==> src/rtl/div_iter_csa.sv <==
// Multi-cycle restoring unsigned divider, STEP quotient bits per clock, valid/ready on both sides.
// Define DIV_SIGNED_EN to add the signed_i port and the FIX state for truncating signed division.
module div_iter_csa #(
    parameter int WIDTH = 32,
    parameter int STEP  = 1
) (
    input  logic             clk_i,
    input  logic             rst_i,
    input  logic             in_valid_i,
    output logic             in_ready_o,
    input  logic [WIDTH-1:0] dividend_i,
    input  logic [WIDTH-1:0] divisor_i,
    output logic             out_valid_o,
    input  logic             out_ready_i,
    output logic [WIDTH-1:0] quot_o,
    output logic [WIDTH-1:0] rem_o,
    output logic             dz_o
`ifdef DIV_SIGNED_EN
    ,
    input  logic             signed_i
`endif
);

    // state | meaning
    // IDLE  | waiting for operands
    // CALC  | STEP restoring sub-steps per cycle, then result capture
    // FIX   | sign correction of magnitudes (signed build only)
    // DONE  | result presented until out_ready_i
    localparam int N  = WIDTH / STEP;
    localparam int CW = $clog2(N + 1);

    typedef enum logic [1:0] {
        IDLE = 2'd0,
        CALC = 2'd1,
`ifdef DIV_SIGNED_EN
        FIX  = 2'd3,
`endif
        DONE = 2'd2
    } state_t;

    state_t           state_q, state_d;
    logic [CW-1:0]    cnt_q;
    logic [WIDTH-1:0] aq_q;
    logic [WIDTH-1:0] b_q;
    logic [WIDTH-1:0] pr_q;
    logic [WIDTH-1:0] quot_q;
    logic [WIDTH-1:0] rem_q;
    logic             dz_q;

    logic [WIDTH-1:0] pr_nx;
    logic [WIDTH-1:0] aq_nx;
    logic [WIDTH:0]   tmp;
    logic [WIDTH+1:0] diff;
    logic             spare_unused;

`ifdef DIV_SIGNED_EN
    logic             sgn_q;
    logic             qneg_q;
    logic             rneg_q;
    logic [WIDTH-1:0] a_orig_q;
    logic             a_neg;
    logic             b_neg;

    assign a_neg = signed_i & dividend_i[WIDTH-1];
    assign b_neg = signed_i & divisor_i[WIDTH-1];
`endif

    always_ff @(posedge clk_i or posedge rst_i) begin
        if (rst_i) state_q <= IDLE;
        else       state_q <= state_d;
    end

    always_comb begin
        state_d     = state_q;
        in_ready_o  = 1'b0;
        out_valid_o = 1'b0;
        case (state_q)
            IDLE: begin
                in_ready_o = 1'b1;
                if (in_valid_i) state_d = CALC;
            end
            CALC: begin
                if (cnt_q == '0) begin
`ifdef DIV_SIGNED_EN
                    state_d = sgn_q ? FIX : DONE;
`else
                    state_d = DONE;
`endif
                end
            end
`ifdef DIV_SIGNED_EN
            FIX: state_d = DONE;
`endif
            DONE: begin
                out_valid_o = 1'b1;
                if (out_ready_i) state_d = IDLE;
            end
            default: state_d = IDLE;
        endcase
    end

    // Partial remainder gets one extra bit so the trial subtract never overflows.
    always_comb begin
        pr_nx        = pr_q;
        aq_nx        = aq_q;
        tmp          = '0;
        diff         = '0;
        spare_unused = 1'b0;
        for (int s = 0; s < STEP; s++) begin
            tmp          = {pr_nx, aq_nx[WIDTH-1]};
            diff         = {1'b0, tmp} - {2'b00, b_q};
            spare_unused = spare_unused | diff[WIDTH];
            pr_nx        = diff[WIDTH+1] ? tmp[WIDTH-1:0] : diff[WIDTH-1:0];
            aq_nx        = {aq_nx[WIDTH-2:0], ~diff[WIDTH+1]};
        end
    end

    always_ff @(posedge clk_i or posedge rst_i) begin
        if (rst_i) begin
            cnt_q    <= '0;
            aq_q     <= '0;
            b_q      <= '0;
            pr_q     <= '0;
            quot_q   <= '0;
            rem_q    <= '0;
            dz_q     <= 1'b0;
`ifdef DIV_SIGNED_EN
            sgn_q    <= 1'b0;
            qneg_q   <= 1'b0;
            rneg_q   <= 1'b0;
            a_orig_q <= '0;
`endif
        end else begin
            case (state_q)
                IDLE: begin
                    if (in_valid_i) begin
                        pr_q  <= '0;
                        cnt_q <= CW'(N);
                        dz_q  <= (divisor_i == '0);
`ifdef DIV_SIGNED_EN
                        aq_q     <= a_neg ? -dividend_i : dividend_i;
                        b_q      <= b_neg ? -divisor_i : divisor_i;
                        sgn_q    <= signed_i;
                        qneg_q   <= a_neg ^ b_neg;
                        rneg_q   <= a_neg;
                        a_orig_q <= dividend_i;
`else
                        aq_q <= dividend_i;
                        b_q  <= divisor_i;
`endif
                    end
                end
                CALC: begin
                    if (cnt_q != '0) begin
                        pr_q  <= pr_nx;
                        aq_q  <= aq_nx;
                        cnt_q <= cnt_q - CW'(1);
                    end else begin
                        quot_q <= aq_q;
                        rem_q  <= pr_q;
                    end
                end
`ifdef DIV_SIGNED_EN
                FIX: begin
                    if (dz_q) begin
                        quot_q <= '1;
                        rem_q  <= a_orig_q;
                    end else begin
                        quot_q <= qneg_q ? -aq_q : aq_q;
                        rem_q  <= rneg_q ? -pr_q : pr_q;
                    end
                end
`endif
                default: ;
            endcase
        end
    end

    assign quot_o = quot_q;
    assign rem_o  = rem_q;
    assign dz_o   = dz_q;

endmodule

==> config.mk <==
export PLATFORM = ihp-sg13g2
export DESIGN_NAME = div_iter_csa
export DESIGN_NICKNAME = d
export VERILOG_FILES = /design/src/rtl/div_iter_csa.sv
export SDC_FILE = /design/constraint.sdc
export NUM_CORES = 1
export LEC_CHECK = 0
export CAP_MARGIN = 0
export CORE_MARGIN = 20
export CORE_UTILIZATION = 45
export CTS_CLUSTER_SIZE = 5
export DETAILED_ROUTE_END_ITERATION = 10
export DONT_BUFFER_PORTS = 1
export MAX_ROUTING_LAYER = Metal4
export PLACE_DENSITY_LB_ADDON = 0.12
export SLEW_MARGIN = 20
export SYNTH_ARGS = -nofsm -noshare
export SYNTH_HDL_FRONTEND = slang
export SYNTH_SLANG_ARGS = --single-unit
==> constraint.sdc <==
create_clock -name clk_i -period 5.7 [get_ports clk_i]
set_input_delay 0.285 -clock clk_i [delete_from_list [all_inputs] [get_ports clk_i]]
set_output_delay 0.285 -clock clk_i [all_outputs]
set_load 0.01 [all_outputs]
==> results.py, run 1 <==
metrics = {
    "drt": {
        "wl_per_cell_um": 30.80,
        "drc": 0,
        "drtIter0Drc": 418,
        "routed_wl_um": 36490,
        "viasPerCell": 6.799,
        "firstDrtPassIters": 4,
        "vias": 8057,
        "detail-route-antenna-nets": 0,
    },
    "worst_hold_path": {
        "hold_end": "b_q[21]",
        "hold-path-cell-count": 1,
        "hold_start": "divisor_i[21]",
        "min_path_type": "in -> reg",
    },
    "synthesis": {
        "ys_types": 34,
        "ys.flop_type": "dfrbpq_1",
        "yosys.area_share.simple": 0.2417,
        "synth_top_area_frac": 0.4585,
        "synth_area_mm2": 0.01806,
        "yosysTopAreaCell": "dfrbpq_1",
        "synth_compound_area_frac": 0.1215,
        "seq_area_frac_synth": 0.4585,
        "ys_seq_elements": 169,
        "synth_comb_area_leader": "simple AND/OR/NAND/NOR gates",
        "synth_cells": 1105,
        "synth_area_leaders": "dfrbpq_1 (46%), mux2_1 (8.9%), o21ai_1 (5.0%)",
        "synth_warnings": 1,
        "avgSynthCellArea_um2": 16.34,
        "syn_nets": 1173,
        "synth_mux_area_frac": 0.08942,
        "synth_xor_area_frac": 0.02010,
    },
    "die": {
        "initial_core_util": 0.4590,
        "die_area_mm2": 0.05776,
        "dieHeight_um": 240.3,
        "row_count": 52,
        "fp.dieW_um": 240.3,
        "core-area_mm2": 0.03934,
        "taps": 0,
        "io_pins": 135,
    },
    "job": {
        "drv_cap": 0,
    },
    "placed_design": {
        "dpl.cell_count": 1126,
        "place_hpwl_um": 28590,
        "place.gp.congestion": 0.6460,
        "place_ws_ps": 2509,
        "io_buffers": 0,
    },
    "setup_path": {
        "cp.required_ps": 5950,
        "worstPathCellList": "nand3b_1, nand3_1, nand3_1, a22oi_1, o21ai_1, a221oi_1, o21ai_1, and3_2, a221oi_1, or2_1, buf_1, buf_1, buf_1, nand4_1, nand3_1",
        "end_kind": "flop",
        "crit_family": "compound AO/OA/AOI/OAI gates",
        "cp.arrival_ps": 3470,
        "r2r_slack_ps": 2470,
        "crit_path_start_kind": "flop",
        "crit_buf_inv": 3,
        "path_max_fanout": 8,
        "r2r_cells": 15,
        "timing.rr.start": "aq_q[31]",
        "max_stage_delay_ps": 330,
        "crit_path_top_delay_cell": "a221oi_1",
        "crit_type": "reg -> reg",
        "rr_endpoint": "pr_q[3]",
    },
    "grt": {
        "grt_antenna_before_repair": 0,
        "grt_start_max_net_pins": 17,
        "grt_pass1_vias": 8307,
        "grt_pass1_wl_um": 56630,
        "grt_usage": 0.1148,
        "gr-total-overflow": 0,
    },
    "sta": {
        "slew_violations": 0,
        "post-route-period-util": 0.5666,
        "tns_ps": 0,
        "finalCriticalPeriod_ps": 3230,
        "worst_slack_ps": 2470,
        "finalHoldViolCount": 0,
        "drv_fanout": 1,
        "rsz0062_at_grt": "false",
        "worst_slew_pin_slew_ps": 505.1,
        "clock_skew_ps": 6.988,
        "fmax_mhz": 309.6,
        "relSlewSlack": 0.7986,
        "setup_viol_count_final": 0,
    },
    "clock_tree": {
        "htreeDepth": 5,
        "clock-sinks": 169,
        "cts_buffers": 49,
        "clockBufferDepth": 3,
        "root_buffer": "buf_8",
        "clk_latency_ps": 370,
        "cts_resized": 0,
        "clk_transition_reported_paths_ps": 30,
        "cts_tree": "done",
    },
    "layout": {
        "layout_common_cells": "dfrbpq_1 (169), buf_1 (129), o21ai_1 (100)",
        "area_growth_pct": 8.178,
        "diodes": 0,
        "final_common_cell": "dfrbpq_1",
        "instances_no_fill": 1185,
        "drive_gt1_frac": 0.04726,
        "nNetsFinal": 1246,
    },
    "run_status": {
        "failed_checks": "max-fanout violations",
        "status": "finished, violations left",
    },
}
flip-flops by register name, summed over array words and instances, names as in the netlist:
name and cells:
dz_o 1, quot_o 32, pr_q 32, b_q 32, rem_o 32, cnt_q 6
aq_q 32, state_q 2
synthesized netlist by cell type (all sizes together), types with 6 or more instances:
master  number
and4         6
nand3b      11
xor2         7
nand2       88
nand3       39
and3         7
or4         22
nor4        30
a21oi       61
dfrbpq     169
or3          8
buf        108
a21o         8
xnor2       18
nor2        44
o21ai      100
nand2b      35
nor3        25
inv         39
mux2        89
nand4       58
and2        51
a22oi       19
nor2b       30
a221oi      29
cell families (layout without fill, tap and decap cells):
family,count (synthesis),after routing
AO/OA/AOI/OAI,217,217
XOR/XNOR,25,25
buffers and inverters,147,227
flip-flops,169,169
multiplexers,89,89
AND/OR/NAND/NOR,458,458
metrics by stage:
stage | area [um^2] | hold slack (ps) | utilization
after floorplan | 18060 | 260.4 | -
after global placement | 17970 | 271.3 | 0.4567
after detailed placement | 17970 | 281.5 | 0.4567
after CTS | 19540 | 5.718 | 0.4965
after global routing | 19540 | 7.663 | 0.4965
final | 19540 | 42.30 | 0.4965
worst max path at each step:
stage,to,slack (ps),startpoint,cells after the start
3_3_place_gp,pr_q[10],2570,aq_q[31],15
6_report,pr_q[3],2470,aq_q[31],15
3_5_place_dp,pr_q[0],2510,aq_q[31],15
5_1_grt,pr_q[8],2140,aq_q[31],15
2_1_floorplan,aq_q[0],2330,rst_i,1
4_1_cts,pr_q[0],2480,aq_q[31],15
worst reg2reg max path: stages (launching register included):
cell      delay (ps)
dfrbpq_1         220
nand3b_1         150
nand3_1           70
nand3_1          120
a22oi_1          310
o21ai_1          300
a221oi_1         330
o21ai_1          270
and3_2           180
a221oi_1         220
or2_1            200
buf_1            170
buf_1            160
buf_1            200
nand4_1          150
nand3_1           70
per-layer routing:
metal | GRT usage | up-vias | wire, um
Metal1 | - | 4235 | -
Metal2 | 0.1907 | 3699 | 17870
Metal3 | 0.1452 | 123 | 17930
Metal4 | 0 | 0 | 698
Metal5 | - | - | 0
area by class of cell:
cell class | instances | area [um^2]
Clock buffer | 49 | 1504
Clock inverter | 9 | 48.99
Fill cell | 2227 | 19810
Inverter | 39 | 212.3
Multi-Input combinational cell | 789 | 8539
Sequential cell | 169 | 8279
Timing Repair Buffer | 130 | 952.6
what timing repair did:
item,CTS,global route
hold buffers,1,0
setup buffers,0,0
endpoints found under the hold margin,1,0
Power of run 1 is not shown: default switching activity piles up to over one toggle a cycle in this logic, so the estimate is an artifact.
==> run 2: changes to the inputs <==
- clock period: 5.7 -> 2.7 ns (I/O delays scaled with it)
==> results.py, run 2 (synthesis results as in run 1) <==
metrics = {
    "placed_design": {
        "io_buffers": 0,
        "place.gp.congestion": 0.6454,
        "place_ws_ps": 201.6,
        "dpl.cell_count": 1141,
        "place_hpwl_um": 29530,
    },
    "sta": {
        "finalCriticalPeriod_ps": 2495,
        "worst_slew_pin_slew_ps": 521.7,
        "rsz0062_at_grt": "false",
        "relSlewSlack": 0.7920,
        "drv_fanout": 1,
        "slew_violations": 0,
        "clock_skew_ps": 8.358,
        "fmax_mhz": 400.7,
        "finalHoldViolCount": 0,
        "tns_ps": 0,
        "worst_slack_ps": 204.5,
        "post-route-period-util": 0.9243,
        "setup_viol_count_final": 0,
    },
    "layout": {
        "diodes": 0,
        "final_common_cell": "dfrbpq_1",
        "nNetsFinal": 1327,
        "ff_latch_area_mm2": 0.008279,
        "layout_common_cells": "dfrbpq_1 (169), buf_1 (137), o21ai_1 (100)",
        "area_growth_pct": 15.34,
        "drive_gt1_frac": 0.05292,
        "multi_input_area_mm2": 0.008559,
        "fill_cells": 2162,
        "instances_no_fill": 1266,
    },
    "die": {
        "io_pins": 135,
        "dieHeight_um": 240.3,
        "taps": 0,
        "core-area_mm2": 0.03934,
        "fp.dieW_um": 240.3,
        "initial_core_util": 0.4590,
        "die_area_mm2": 0.05776,
        "row_count": 52,
    },
    "run_status": {
        "failed_checks": "max-fanout violations",
        "status": "finished, violations left",
    },
    "grt": {
        "grt_usage": 0.1208,
        "grt_start_max_net_pins": 17,
        "grt_pass1_wl_um": 59350,
        "grt_pass1_vias": 8677,
        "gr-total-overflow": 0,
        "grt_antenna_before_repair": 0,
    },
    "clock_tree": {
        "clockBufferDepth": 3,
        "clk_latency_ps": 370,
        "cts_buffers": 49,
        "htreeDepth": 5,
        "clock-sinks": 169,
        "cts_tree": "done",
        "post-cts-setup-buffers": 0,
        "root_buffer": "buf_8",
        "clk_transition_reported_paths_ps": 30,
    },
    "drt": {
        "vias": 8481,
        "firstDrtPassIters": 4,
        "wl_per_cell_um": 30.60,
        "viasPerCell": 6.699,
        "drc": 0,
        "drtIter0Drc": 455,
        "detail-route-antenna-nets": 0,
        "routed_wl_um": 38750,
    },
    "setup_path": {
        "timing.rr.start": "pr_q[18]",
        "rr_endpoint": "pr_q[20]",
        "cp-startpoint": "pr_q[18]",
        "crit_path_top_delay_cell": "or4_1",
        "cp.arrival_ps": 2730,
        "crit_path_start_kind": "flop",
        "path_max_fanout": 7,
        "crit_end": "pr_q[20]",
        "crit_type": "reg -> reg",
        "r2r_slack_ps": 200,
        "max_stage_delay_ps": 310,
        "r2r_cells": 13,
        "end_kind": "flop",
        "worstPathCellList": "nand2b_1, nand4_1, or4_1, nor4_2, a221oi_1, o21ai_1, and3_2, a221oi_1, or2_2, buf_8, buf_1, mux2_1, nand4_1",
        "cp.required_ps": 2940,
    },
    "job": {
        "drv_cap": 0,
    },
    "worst_hold_path": {
        "min_path_type": "in -> reg",
    },
}
==> run 2: cell types whose count changed in the layout (fill, tap and decap cells not counted), sizes merged <==
cell / before / now
dlygate4sd3: 1 / 67
buf: 178 / 193
==> run 2: per-stage QoR <==
step	hold slack (ps)	cell area, um^2	utilization
2_1_floorplan	260.4	18060	-
3_3_place_gp	267.6	18160	0.4616
3_5_place_dp	267.7	18160	0.4616
4_1_cts	36.60	20810	0.5289
5_1_grt	31.63	20830	0.5294
6_report	34.40	20830	0.5294
==> run 2: layer usage <==
metal	vias up	track usage	wire (um)
Metal1	4407	-	-
Metal3	166	0.1502	18600
Metal2	3908	0.2036	19390
Metal4	0	0.0004514	750
Metal5	-	-	0
==> run 2: timing repair <==
action,4_1_cts,5_1_grt
hold buffers,67,0
resized for setup,0,3
endpoints found under the hold margin,68,0
setup endpoints to repair,0,14
==> run 2: cell type report <==
type / count / share of cell area
Clock buffer: 49 / 0.07221
Multi-Input combinational cell: 789 / 0.4109
Timing Repair Buffer: 211 / 0.1068
Inverter: 39 / 0.01028
Sequential cell: 169 / 0.3975
Clock inverter: 9 / 0.002352
==> run 2: worst min-delay path by stage <==
stage / to / slack, ps / depth (start not counted) / from
3_5_place_dp: b_q[20] / 270 / 1 / divisor_i[20]
6_report: dz_o / 30 / 4 / divisor_i[28]
3_3_place_gp: b_q[20] / 270 / 1 / divisor_i[20]
2_1_floorplan: cnt_q[3] / 260 / 2 / cnt_q[3]
5_1_grt: dz_o / 30 / 4 / divisor_i[28]
4_1_cts: dz_o / 40 / 4 / divisor_i[28]
==> run 2: worst max-delay path, delay by kind of cell, from the launching register on <==
family          cells  cell delay (ps)
simple gates        7             1350
buf+inv             2              210
mux                 1              140
flops               1              220
compound gates      3              440
Power of run 2 is left out for the same reason.
==> run 3: changes to the inputs <==
- CORE_UTILIZATION: 45 -> 55
- GPL_TIMING_DRIVEN: not set -> 1
==> results.py, run 3 (synthesis results as in run 1) <==
metrics = {
    "layout": {
        "diodes": 0,
        "fill_cells": 1562,
        "area_growth_pct": 14.60,
        "final_util": 0.6437,
        "layout_common_cells": "dfrbpq_1 (169), buf_1 (131), o21ai_1 (100)",
        "final_common_cell": "dfrbpq_1",
        "ff_latch_area_mm2": 0.008279,
        "multi_input_area_mm2": 0.008549,
        "drive_gt1_frac": 0.05317,
        "nNetsFinal": 1321,
        "stdcell_area_mm2": 0.02070,
    },
    "grt": {
        "grt_antenna_before_repair": 0,
        "grt_pass1_wl_um": 57640,
        "grt_usage": 0.1392,
        "grt_pass1_vias": 8500,
        "gr-total-overflow": 0,
        "grt_start_max_net_pins": 17,
    },
    "placed_design": {
        "io_buffers": 0,
        "place_area_mm2": 0.01806,
        "place_hpwl_um": 28080,
        "place.gp.congestion": 0.6392,
    },
    "clock_tree": {
        "clk_latency_ps": 380,
        "clock-sinks": 169,
        "cts_buffers": 49,
        "cts_tree": "done",
        "clockBufferDepth": 3,
        "htreeDepth": 5,
        "root_buffer": "buf_8",
        "clk_transition_reported_paths_ps": 30,
    },
    "drt": {
        "detail-route-antenna-nets": 0,
        "vias": 8496,
        "viasPerCell": 6.743,
        "firstDrtPassIters": 4,
        "drtIter0Drc": 354,
        "wl_per_cell_um": 29.26,
        "drc": 0,
        "routed_wl_um": 36870,
    },
    "die": {
        "die_area_mm2": 0.04893,
        "row_count": 47,
        "dieHeight_um": 221.2,
        "initial_core_util": 0.5617,
        "taps": 0,
        "io_pins": 135,
        "core-area_mm2": 0.03215,
        "fp.dieW_um": 221.2,
    },
    "setup_path": {
        "cp.arrival_ps": 2730,
        "worstPathCellList": "nand2b_2, nand4_1, or4_1, nor4_2, a221oi_1, buf_2, o21ai_1, and3_2, a221oi_1, or2_1, buf_1, buf_1, or4_1, nand4_1",
        "crit_path_start_kind": "flop",
        "crit_type": "reg -> reg",
        "crit_buf_inv": 3,
        "crit_family": "simple AND/OR/NAND/NOR gates",
        "end_kind": "flop",
        "cp.required_ps": 2950,
        "max_stage_delay_ps": 310,
        "crit_path_top_delay_cell": "or4_1",
        "path_max_fanout": 8,
    },
    "sta": {
        "finalCriticalPeriod_ps": 2477,
        "clock_skew_ps": 20.70,
        "drv_fanout": 1,
        "post-route-period-util": 0.9176,
        "finalHoldViolCount": 0,
        "slew_violations": 0,
        "fmax_mhz": 403.6,
        "setup_viol_count_final": 0,
        "relSlewSlack": 0.8320,
        "rsz0062_at_grt": "false",
        "tns_ps": 0,
        "worst_slew_pin_slew_ps": 421.2,
    },
    "run_status": {
        "status": "finished, violations left",
        "failed_checks": "max-fanout violations",
    },
    "worst_hold_path": {
        "min_path_type": "in -> reg",
    },
    "job": {
        "drv_cap": 0,
    },
}
-- run 3: changes by cell type in the layout (fill, tap and decap cells not counted), sizes merged --
cell	change
dlygate4sd3	-2
buf	-4
-- run 3: timing repair --
item / in CTS / in global routing
hold buffers: 65 / 0
setup buffers: 0 / 1
setup endpoints to repair: 0 / 6
hold endpoints to repair: 66 / 0
resized for setup: 0 / 1
-- run 3: path summary, 6_finish.rpt --
path | from | to | slack [ps] | cells after the start
hold / removal | divisor_i[23] | dz_o | 40 | 4
min in group asynchronous | rst_i | aq_q[8] | 90 | 2
setup / recovery | pr_q[17] | pr_q[28] | 220 | 14
max in group asynchronous | rst_i | pr_q[23] | 1860 | 5
setup reg to reg | pr_q[17] | pr_q[28] | 220 | 14
hold reg to reg | cnt_q[3] | cnt_q[3] | 290 | 2
-- run 3: metrics by stage --
| stage | hold slack (ps) | std cells | setup WS, ps |
|---|---|---|---|
| 6_report | 38.05 | 1260 | 222.5 |
| 5_1_grt | 34.63 | 1260 | 2.170 |
| 4_1_cts | 3.552 | 1259 | 188.7 |
| 3_5_place_dp | 267.6 | 1136 | 190.2 |
| 3_3_place_gp | 267.8 | 1136 | 303.3 |
| 2_1_floorplan | 260.4 | 1105 | 430.0 |
-- run 3: final cells by class --
class	instances	share of cell area
clock inverter	9	0.002367
clock buffer	49	0.07268
sequential	169	0.4001
multi-input combinational	789	0.4131
inverter	39	0.01035
timing repair buffer	205	0.1014
-- run 3: tightest hold or removal path, cell delays in order --
cell and delay [ps]:
nor4_1 30, nand4_1 70, nor3_1 60, a21o_1 70
-- run 3: layer usage --
| metal | GRT usage | share of wire | wire [um] |
|---|---|---|---|
| Metal4 | 0 | 0.027 | 978 |
| Metal2 | 0.2455 | 0.51 | 18620 |
| Metal5 | - | 0 | 0 |
| Metal3 | 0.1647 | 0.47 | 17270 |
Power of run 3 is left out for the same reason.
